==> config.mk <==
export PLATFORM = ihp-sg13g2
export DESIGN_NAME = nonce_search_ctrl
export DESIGN_NICKNAME = d
export VERILOG_FILES = /design/src/rtl/nonce_search_ctrl.sv
export SDC_FILE = /design/constraint.sdc
export NUM_CORES = 1
export LEC_CHECK = 0
export ABC_AREA = 1
export BUFFER_PORTS_ARGS = -buffer_cell sg13g2_buf_2
export CORE_MARGIN = 20
export CORE_UTILIZATION = 57
export CTS_CLUSTER_DIAMETER = 30
export DETAILED_ROUTE_END_ITERATION = 16
export GPL_ROUTABILITY_DRIVEN = 0
export PLACE_DENSITY = 0.92
export SKIP_CTS_REPAIR_TIMING = 1
export SKIP_LAST_GASP = 1
export SYNTH_ARGS = -nofsm -noshare
export SYNTH_HDL_FRONTEND = slang
export SYNTH_SLANG_ARGS = --single-unit
==> constraint.sdc <==
create_clock -name clk -period 16.72 [get_ports clk]
set_input_delay 1.672 -clock clk [delete_from_list [all_inputs] [get_ports clk]]
set_output_delay 1.672 -clock clk [all_outputs]
set_load 0.01 [all_outputs]
==> src/rtl/nonce_search_ctrl.sv <==
`default_nettype none
// ============================================================================
// Module      : nonce_search_ctrl
// Description : Sequences nonce generator and SHA-256 core; stops on first
//               digest <= target, on nonce exhaustion or on hash timeout.
//               Optional attempt counter: NONCE_SEARCH_STATS_EN.
// Revision    : 1.0 - initial release
// ============================================================================
module nonce_search_ctrl #(
    parameter int NONCE_W        = 32,
    parameter int DIGEST_W       = 256,
    parameter int TIMEOUT_CYCLES = 1024
) (
    input  logic                clk,
    input  logic                rst,
    input  logic                start,
    input  logic                abort,
    input  logic [DIGEST_W-1:0] target,
    input  logic [NONCE_W-1:0]  nonce,
    input  logic                nonce_overflow,
    output logic                nonce_enable,
    output logic                nonce_restart,
    output logic                hash_start,
    output logic [NONCE_W-1:0]  hash_nonce,
    input  logic                hash_done,
    input  logic [DIGEST_W-1:0] hash_digest,
    output logic                busy,
    output logic                found,
    output logic                exhausted,
    output logic                timeout,
    output logic [NONCE_W-1:0]  golden_nonce,
    output logic [31:0]         attempts
);

    localparam logic [3:0] c_IDLE    = 4'd0;
    localparam logic [3:0] c_RESTART = 4'd1;
    localparam logic [3:0] c_ISSUE   = 4'd2;
    localparam logic [3:0] c_WAIT    = 4'd3;
    localparam logic [3:0] c_CHECK   = 4'd4;
    localparam logic [3:0] c_ADVANCE = 4'd5;
    localparam logic [3:0] c_FOUND   = 4'd6;
    localparam logic [3:0] c_EXHAUST = 4'd7;
    localparam logic [3:0] c_ERROR   = 4'd8;

    // Counter only needs to reach TIMEOUT_CYCLES-1.
    localparam int c_WCNT_W = (TIMEOUT_CYCLES > 2) ? $clog2(TIMEOUT_CYCLES) : 1;
    localparam int c_WAIT_LAST_I = (TIMEOUT_CYCLES > 0) ? TIMEOUT_CYCLES - 1 : 0;
    localparam logic [c_WCNT_W-1:0] c_WAIT_LAST = c_WCNT_W'(c_WAIT_LAST_I);

    logic [3:0]          r_state;
    logic [3:0]          w_state_nxt;
    logic [c_WCNT_W-1:0] r_wait_cnt;
    logic [DIGEST_W-1:0] r_digest;
    logic                w_hit;
    logic                w_wdog_expire;
    logic                w_accept_start;
    logic                w_issue_hash;

    assign w_hit         = (r_digest <= target);
    assign w_wdog_expire = (TIMEOUT_CYCLES != 0) && (r_wait_cnt == c_WAIT_LAST);

    always_ff @(posedge clk or posedge rst) begin
        if (rst) begin
            r_state <= c_IDLE;
        end else begin
            r_state <= w_state_nxt;
        end
    end

    always_comb begin
        w_state_nxt    = r_state;
        w_accept_start = 1'b0;
        w_issue_hash   = 1'b0;
        nonce_restart  = 1'b0;
        nonce_enable   = 1'b0;
        busy           = 1'b0;
        case (r_state)
            c_IDLE, c_FOUND, c_EXHAUST, c_ERROR: begin
                if (start) begin
                    w_state_nxt    = c_RESTART;
                    w_accept_start = 1'b1;
                end
            end
            c_RESTART: begin
                nonce_restart = 1'b1;
                busy          = 1'b1;
                w_state_nxt   = c_ISSUE;
            end
            c_ISSUE: begin
                busy = 1'b1;
                if (nonce_overflow) begin
                    w_state_nxt = c_EXHAUST;
                end else begin
                    w_state_nxt  = c_WAIT;
                    w_issue_hash = 1'b1;
                end
            end
            c_WAIT: begin
                busy = 1'b1;
                // A digest arriving on the last permitted cycle beats the watchdog.
                if (hash_done) begin
                    w_state_nxt = c_CHECK;
                end else if (w_wdog_expire) begin
                    w_state_nxt = c_ERROR;
                end
            end
            c_CHECK: begin
                busy        = 1'b1;
                w_state_nxt = w_hit ? c_FOUND : c_ADVANCE;
            end
            c_ADVANCE: begin
                nonce_enable = 1'b1;
                busy         = 1'b1;
                w_state_nxt  = c_ISSUE;
            end
            default: w_state_nxt = c_IDLE;
        endcase
        if (abort) begin
            w_state_nxt    = c_IDLE;
            w_accept_start = 1'b0;
            w_issue_hash   = 1'b0;
        end
    end

    always_ff @(posedge clk or posedge rst) begin
        if (rst) begin
            hash_start   <= 1'b0;
            hash_nonce   <= '0;
            r_wait_cnt   <= '0;
            r_digest     <= '0;
            found        <= 1'b0;
            exhausted    <= 1'b0;
            timeout      <= 1'b0;
            golden_nonce <= '0;
        end else begin
            hash_start <= w_issue_hash;
            if (w_issue_hash) begin
                hash_nonce <= nonce;
            end
            if (r_state == c_ISSUE) begin
                r_wait_cnt <= '0;
            end else if (r_state == c_WAIT && r_wait_cnt != c_WAIT_LAST) begin
                r_wait_cnt <= r_wait_cnt + c_WCNT_W'(1);
            end
            if (r_state == c_WAIT && hash_done) begin
                r_digest <= hash_digest;
            end
            if (abort || w_accept_start) begin
                found     <= 1'b0;
                exhausted <= 1'b0;
                timeout   <= 1'b0;
            end else begin
                if (r_state == c_CHECK && w_state_nxt == c_FOUND) begin
                    found        <= 1'b1;
                    golden_nonce <= hash_nonce;
                end
                if (r_state == c_ISSUE && w_state_nxt == c_EXHAUST) begin
                    exhausted <= 1'b1;
                end
                if (r_state == c_WAIT && w_state_nxt == c_ERROR) begin
                    timeout <= 1'b1;
                end
            end
        end
    end

`ifdef NONCE_SEARCH_STATS_EN
    logic [31:0] r_attempts;

    always_ff @(posedge clk or posedge rst) begin
        if (rst) begin
            r_attempts <= '0;
        end else if (w_accept_start) begin
            r_attempts <= '0;
        end else if (w_issue_hash && r_attempts != 32'hFFFF_FFFF) begin
            r_attempts <= r_attempts + 32'd1;
        end
    end

    assign attempts = r_attempts;
`else
    assign attempts = 32'd0;
`endif

endmodule
`default_nettype wire

==> run summary, run 1 <==
=====================================================================================
Worst R2R Setup Slack                                                        14080 ps
Final setup violation count                                                         0
Clk_skew                                                                      11.7 ps
Final layout net count                                                           3734
Static Leakage                                                                1.30 uW
Instance count along the most critical hold path                                    2
Clock buffer count from CTS                                                       107
Class of the most critical setup path                                    primary input to flip-flop
Number of max-fanout violations in the final report                                 1
Initial cell density of the core                                                0.582
Worst Setup End Kind                                                        flip-flop
Clock insertion delay at the later pin of the skew report                      410 ps
Startpoint Class                                                         primary input
Number of standard-cell rows in the floorplan                                      64
Required @ worst endpoint                                                    17000 ps
Final ANT Viol Nets                                                                 0
Crit share post-route                                                           0.227
Detailed Place HPWL                                                          78800 um
Clock tree buffer depth                                                             3
Sequential fraction of the synthesis area                                       0.477
# Taps                                                                              0
Remaining DRCs                                                                      0
Die span in y                                                                  287 um
Via count of the first global-routing pass                                      19959
Mean post-synth cell area                                                   14.6 um^2
Headroom to the max-slew limit                                                  0.779
Top cells by area, synth                                                 dfrbpq_1, mux2_1, nor2_1, nand2_1, a21oi_1
Aggregate global-route resource usage                                           0.162
Cell taking the most area after synthesis                                    dfrbpq_1
Fin Setup TNS                                                                    0 ps
Slowest Stage Delay on Critical Path                                           380 ps
Synthesized area                                                           34700 um^2
Dominant combinational cell family by area after synthesis               simple AND/OR/NAND/NOR gates
Post-synthesis share of cell area spent on and, or, nand and nor gates          0.252
Via count                                                                       21081
Fraction of synthesized area in multiplexers                                   0.0736
Result of the run                                                        finished with violations
Series of cell instances along the critical path                         buf_2 > inv_1 > nor2_1 > a21oi_1 > nor2b_1 > inv_1 > nor4_1 > nand3_1 > nor2_1 > nand4_1 > nand2_2 > nand2_2 > nand2_2 > buf_1 > buf_1 > buf_1 > nand3_1 > nand2_2
Worst Tran Pin Value                                                           553 ps
Die width                                                                      287 um
Fraction of layout instances using a drive strength above 1                     0.277
Type of the tightest min-delay check                                     flip-flop to flip-flop
Critical path's most frequent cell                                            nand2_2
Number of ports placed on the die boundary                                        653
Data arrival time of the critical path                                        4070 ps
Total Die Area                                                             82300 um^2
Count of yosys warnings during synthesis                                            1
Origin of the worst setup path                                             target[27]
Largest net degree at the start of global routing                                  17
Number of detailed-route iterations in the first pass                               5
Clock period minus final worst setup slack                                    3790 ps
Number of cells in the design after placement                                    3075
Slowest CP cell                                                                nor4_1
DRC marker count from the first detailed-route iteration                         1958
Via density per instance                                                         6.48
End of the critical path                                                 golden_nonce[13]$_DFFE_PP0P_
Register bit count reported by yosys                                              338
Root Driver                                                                     buf_8
Max-cap check violation count                                                       0
Routed length per placed instance                                             32.6 um
Total number of clock tree sinks                                                  338
Most frequent standard cell in the layout excluding fill and tap cells          buf_2
Port Buffers                                                                      620
Compound-gate portion of the synthesized area                                   0.107
Total gr overflow                                                                   0
Upper clock frequency limit                                                   264 MHz
Cell area after placement                                                  40600 um^2
Number of instances in the synthesized netlist                                   2388
Wirelength, routed                                                          106000 um
Final Hold Vio Count                                                                0
Count of different cell masters after synthesis                                    40
Xor and xnor fraction of the mapped netlist area                              0.00460
Highest net fanout along the worst path                                             8
Initial antenna violation count                                                     0
Count of final max-slew check failures                                              0
RSZ-0062 raised after global routing                                            false
Synthesis-to-layout area growth                                                 33.5%
Total power per unit cell area                                           84.6 nW/um^2
Commonest cells after routing, fill and taps aside                       buf_2, inv_1, dfrbpq_1
Placeable core region                                                      59700 um^2
Share of the synthesized area in the top cell type                              0.477
Reg-to-Reg End                                                           golden_nonce[13]$_DFFE_PP0P_
Maximum ir drop on the vdd rail                                               2840 uV
Number of diodes added for antenna fixing                                           0
Startpoint of the worst-slack reg-to-reg timing path                     r_digest[27]$_DFFE_PP0P_
Level count of the clock H-tree                                                     4
FF-to-FF path depth                                                                16
Worst-path clk slew                                                             20 ps
Post-route non-filler standard cell count                                        3253
Violated checks                                                          fanout limit
TritonCTS clock tree                                                            built
Final standard cell area without fillers                                   46400 um^2
First-pass GRT wire length                                                  153000 um
=====================================================================================
kinds of logic (layout without fill, tap and decap cells):
group,after synthesis,after routing
other cells,1,32
xor+xnor,11,11
mux,141,141
simple gates,1043,1043
compound gates,388,388
flops,338,338
buf+inv,466,1300
final cells by class:
| cell class | count | area [um^2] |
|---|---|---|
| Clock inverter | 55 | 376 |
| Clock buffer | 123 | 5380 |
| Fill cell | 2167 | 13300 |
| Sequential cell | 338 | 16600 |
| Inverter | 366 | 2030 |
| Timing Repair Buffer | 756 | 6610 |
| Tie cell | 32 | 232 |
| Multi-Input combinational cell | 1583 | 15200 |
where the power goes:
group / internal [uW] / switching (uW)
registers: 1530 / 154
clock network: 1040 / 388
logic: 355 / 457
total: 2920 / 999
flip-flops by register name, summed over array words and instances (netlist names):
register / count
r_digest: 256
found: 1
golden_nonce: 32
exhausted: 1
hash_start: 1
hash_nonce: 32
timeout: 1
r_state: 4
r_wait_cnt: 10
critical path, delay by kind of cell:
kind,cells,cell delay [ps]
buffers and inverters,6,710
AO/OA/AOI/OAI,1,110
AND/OR/NAND/NOR,11,1590
metrics by stage:
step	power (uW)	hold WS, ps	utilization	setup slack (ps)
after global routing	4040	296	0.777	12740
after global placement	2370	270	0.681	12620
after CTS	3900	284	0.777	12930
after floorplan	2200	259	-	9150
final	3920	285	0.777	12930
after detailed placement	2430	277	0.681	12580
worst min path at each step:
stage	endpoint	startpoint	slack (ps)
floorplan	r_wait_cnt[3]$_DFFE_PP0P_	r_wait_cnt[3]$_DFFE_PP0P_	260
global route	golden_nonce[28]$_DFFE_PP0P_	golden_nonce[28]$_DFFE_PP0P_	300
detailed placement	r_wait_cnt[3]$_DFFE_PP0P_	r_wait_cnt[3]$_DFFE_PP0P_	280
CTS	r_wait_cnt[3]$_DFFE_PP0P_	r_wait_cnt[3]$_DFFE_PP0P_	280
finish	golden_nonce[28]$_DFFE_PP0P_	golden_nonce[28]$_DFFE_PP0P_	280
global placement	r_wait_cnt[3]$_DFFE_PP0P_	r_wait_cnt[3]$_DFFE_PP0P_	270
cells in the mapped netlist:
cell           number
a21o_1              1
xor2_1              6
nand2b_2            5
nand3_1            74
nand2b_1           72
or4_1               1
nor2_2             10
and2_1              9
nor2_1            330
mux2_1            141
nand2_1           301
dfrbpq_1          338
nand2_2            69
nor4_2              6
buf_4               2
tielo               1
or2_1               1
a21oi_2             2
a21oi_1           222
and3_1              1
buf_16              3
a221oi_1           12
inv_1             343
nor4_1              9
nor3_1             38
buf_2               2
buf_1              85
a22oi_1            63
dlygate4sd2_1       3
nor3_2             11
and4_1              1
nand4_1            22
buf_8               5
o21ai_1            88
nand3b_1            8
xnor2_1             5
nor2b_2             1
nor2b_1            72
inv_2              23
or3_1               2
metal layers:
metal	part of all wire	routed length (um)	track usage	vias to the layer above
Metal5	0.0020	214	0.000379	-
Metal4	0.11	11800	0.0247	21
Metal3	0.39	41300	0.223	1566
Metal2	0.50	52800	0.423	9904
Metal1	-	-	-	9590
Power figures use the tool's default switching activity.
==> run 2: changes to the inputs <==
--- a/config.mk
+++ b/config.mk
@@ -8,11 +8,11 @@
 export ABC_AREA = 1
 export BUFFER_PORTS_ARGS = -buffer_cell sg13g2_buf_2
 export CORE_MARGIN = 20
-export CORE_UTILIZATION = 57
+export CORE_UTILIZATION = 48
 export CTS_CLUSTER_DIAMETER = 30
 export DETAILED_ROUTE_END_ITERATION = 16
 export GPL_ROUTABILITY_DRIVEN = 0
-export PLACE_DENSITY = 0.92
+export PLACE_DENSITY = 0.83
 export SKIP_CTS_REPAIR_TIMING = 1
 export SKIP_LAST_GASP = 1
 export SYNTH_ARGS = -nofsm -noshare
==> constraint.sdc (replaced) <==
create_clock -name clk -period 3.2 [get_ports clk]
set_input_delay 0.32 -clock clk [delete_from_list [all_inputs] [get_ports clk]]
set_output_delay 0.32 -clock clk [all_outputs]
set_load 0.01 [all_outputs]
==> run 2 against run 1 <==
The run still ends with fanout limit unresolved. Critical path depth down 2. Die area increased by 16%. Highest routed layer unchanged. Count of clock-buffer cells in the layout up 8. Critical endpoint is now golden_nonce[7]$_DFFE_PP0P_. Combinational power rose to 5.0 times the previous value. Largest power group unchanged. Hold slack got worse by 200 ps. Cell area grew 0.76%. Wire length down 7.4%. Clock skew about the same.
==> run summary, run 2 (same netlist as run 1, synthesis figures left out) <==
=====================================================================================
Number of detailed-route iterations in the first pass                               4   was 5
Series of cell instances along the critical path                         nand2_1 > o21ai_1 > nor3_1 > nand4_1 > nor3_1 > nor2b_2 > nand2_2 > nor3_2 > nand4_1 > nand2_2 > nand2_2 > nand2_2 > buf_1 > buf_1 > nand3_1 > nand2_2   was buf_2 > inv_1 > nor2_1 > a21oi_1 > nor2b_1 > inv_1 > nor4_1 > nand3_1 > nor2_1 > nand4_1 > nand2_2 > nand2_2 > nand2_2 > buf_1 > buf_1 > buf_1 > nand3_1 > nand2_2
Routed length per placed instance                                             30.1 um   was 32.6 um
Worst Setup End Kind                                                        flip-flop   unchanged
Class of the most critical setup path                                    flip-flop to flip-flop   was primary input to flip-flop
Number of flip-flops in the largest register                                      256   unchanged
Remaining DRCs                                                                      0   unchanged
Port Buffers                                                                      620   unchanged
Total Die Area                                                             95500 um^2   was 82300 um^2
Root Driver                                                                     buf_8   unchanged
Clock buffer count from CTS                                                       113   was 107
First-pass GRT wire length                                                  143000 um   was 153000 um
Placeable core region                                                      71100 um^2   was 59700 um^2
Post-route non-filler standard cell count                                        3265   was 3253
Number of diodes added for antenna fixing                                           0   unchanged
Clock insertion delay at the later pin of the skew report                      410 ps   about the same
Most frequent standard cell in the layout excluding fill and tap cells          buf_2   unchanged
Data arrival time of the critical path                                        2840 ps   was 4070 ps
Registers with the most flip-flops                                       r_digest: 256 flops, golden_nonce: 32 flops, hash_nonce: 32 flops   unchanged
Count of final max-slew check failures                                              0   unchanged
Largest net degree at the start of global routing                                  17   unchanged
Initial cell density of the core                                                0.489   was 0.582
Post-route Metal2 wirelength                                                 51000 um   was 52800 um
Via count of the first global-routing pass                                      19375   was 19959
Number of ports placed on the die boundary                                        653   unchanged
Metal4 Routed Length                                                          6080 um   was 11800 um
Final Hold Vio Count                                                                0   unchanged
Type of the tightest min-delay check                                     primary input to flip-flop   was flip-flop to flip-flop
Detailed Place HPWL                                                          79700 um   was 78800 um
Via density per instance                                                         6.00   was 6.48
Cell internal power dissipation                                              15600 uW   was 2920 uW
Fraction of layout instances using a drive strength above 1                     0.280   was 0.277
Clock period minus final worst setup slack                                    2550 ps
Critical path's most frequent cell                                            nand2_2   unchanged
Synthesis-to-layout area growth                                                 34.5%   was 33.5%
Clock group share of total power                                                0.376   was 0.364
Worst Tran Pin Value                                                           810 ps   was 553 ps
Final layout net count                                                           3750   was 3734
Final standard cell area without fillers                                   46700 um^2   was 46400 um^2
Relative contribution of sequential cells to total power                        0.425   was 0.429
Number of standard-cell rows in the floorplan                                      70   was 64
Maximum ir drop on the vdd rail                                               8220 uV   was 2840 uV
Result of the run                                                        finished with violations   unchanged
Detailed-routed wire length on Metal3                                        41200 um   was 41300 um
Commonest cells after routing, fill and taps aside                       buf_2, inv_1, dfrbpq_1   unchanged
Required @ worst endpoint                                                     3490 ps   was 17000 ps
TritonCTS clock tree                                                            built   unchanged
Static Leakage                                                                1.95 uW   was 1.30 uW
Clock tree buffer depth                                                             3   unchanged
Part of the total power dissipated in combinational logic                       0.199   was 0.207
Aggregate global-route resource usage                                           0.130   was 0.162
# Taps                                                                              0   unchanged
Slowest CP cell                                                               nor2b_2   was nor4_1
Die span in y                                                                  309 um   was 287 um
Cell area after placement                                                  40700 um^2   was 40600 um^2
Final setup violation count                                                         0   unchanged
DRC marker count from the first detailed-route iteration                         1255   was 1958
Via count                                                                       19582   was 21081
Number of buffer and inverter instances along the worst setup path                  2   was 6
Number of cells in the design after placement                                    3085   was 3075
Startpoint Class                                                            flip-flop   was primary input
Total gr overflow                                                                   0   unchanged
Die width                                                                      309 um   was 287 um
Highest net fanout along the worst path                                             8   unchanged
Level count of the clock H-tree                                                     4   unchanged
Wirelength, routed                                                           98300 um   was 106000 um
Worst-path clk slew                                                             20 ps   about the same
Total number of clock tree sinks                                                  338   unchanged
Initial antenna violation count                                                     0   unchanged
Family with the most delay on the worst path                             simple AND/OR/NAND/NOR gates   unchanged
Final ANT Viol Nets                                                                 0   unchanged
Number of max-fanout violations in the final report                                 1   unchanged
Slowest Stage Delay on Critical Path                                           250 ps   was 380 ps
Clk_skew                                                                      11.9 ps   was 11.7 ps
Violated checks                                                          fanout limit   unchanged
Most flop-heavy register                                                     r_digest   unchanged
Total power per unit cell area                                            440 nW/um^2   was 84.6 nW/um^2
Headroom to the max-slew limit                                                  0.677   was 0.779
Max-cap check violation count                                                       0   unchanged
Fin Setup TNS                                                                    0 ps   unchanged
RSZ-0062 raised after global routing                                            false   unchanged
Upper clock frequency limit                                                   392 MHz
Crit share post-route                                                           0.798
Switching fraction of total power                                               0.243   was 0.255
Switching power of the nets                                                   4990 uW   was 999 uW
Number of inserted filler cells in the final layout                              3289   was 2167
=====================================================================================
-- run 2: changes by cell type in the layout (fill, tap and decap cells not counted), sizes merged --
cell / delta
inv: -6
buf: +18
-- run 2: final timing paths --
check,end,startpoint,slack [ps],depth (start not counted)
worst max-delay path,golden_nonce[7]$_DFFE_PP0P_,r_digest[183]$_DFFE_PP0P_,650,16
worst min-delay path,r_digest[52]$_DFFE_PP0P_,hash_digest[52],90,3
worst max register to register,golden_nonce[7]$_DFFE_PP0P_,r_digest[183]$_DFFE_PP0P_,650,16
worst min register to register,golden_nonce[15]$_DFFE_PP0P_,golden_nonce[15]$_DFFE_PP0P_,290,2
max in group asynchronous,r_digest[187]$_DFFE_PP0P_,rst,2050,6
min in group asynchronous,r_digest[121]$_DFFE_PP0P_,rst,310,3
-- run 2: cell type report --
class	count	area, um^2	area share
Timing Repair Buffer	766	6700	0.143
Multi-Input combinational cell	1583	15200	0.325
Clock inverter	49	357	0.00765
Clock buffer	131	5660	0.121
Tie cell	32	232	0.00497
Inverter	366	2040	0.0436
Sequential cell	338	16600	0.354
-- run 2: per-layer routing --
metal	vias to the layer above	global-route usage	part of all wire
Metal1	9630	-	-
Metal2	9138	0.329	0.52
Metal3	808	0.195	0.42
Metal4	6	0.00887	0.062
Metal5	-	0	0.00075
-- run 2: power groups by stage --
stage                     Clock [uW]  Sequential, uW  Combinational, uW
after floorplan                    0            8570               2820
after global placement             0            8680               3780
after detailed placement           0            8740               3950
after CTS                       7730            8720               4050
after global routing            7930            8850               4520
final                           7720            8730               4090
-- run 2: metrics by stage --
stage | total power [uW] | hold slack, ps | utilization | setup slack (ps)
detailed placement | 12700 | 279 | 0.572 | 543
CTS | 20500 | 29.4 | 0.657 | 672
floorplan | 11400 | 259 | - | 1200
global placement | 12500 | 270 | 0.572 | 665
global route | 21300 | 22.9 | 0.657 | 409
finish | 20500 | 88.1 | 0.657 | 647
-- run 2: worst min-delay path, delay by kind of cell --
kind / cells / cell delay [ps]
AO/OA/AOI/OAI: 1 / 30
buffers and inverters: 1 / 50
AND/OR/NAND/NOR: 1 / 30
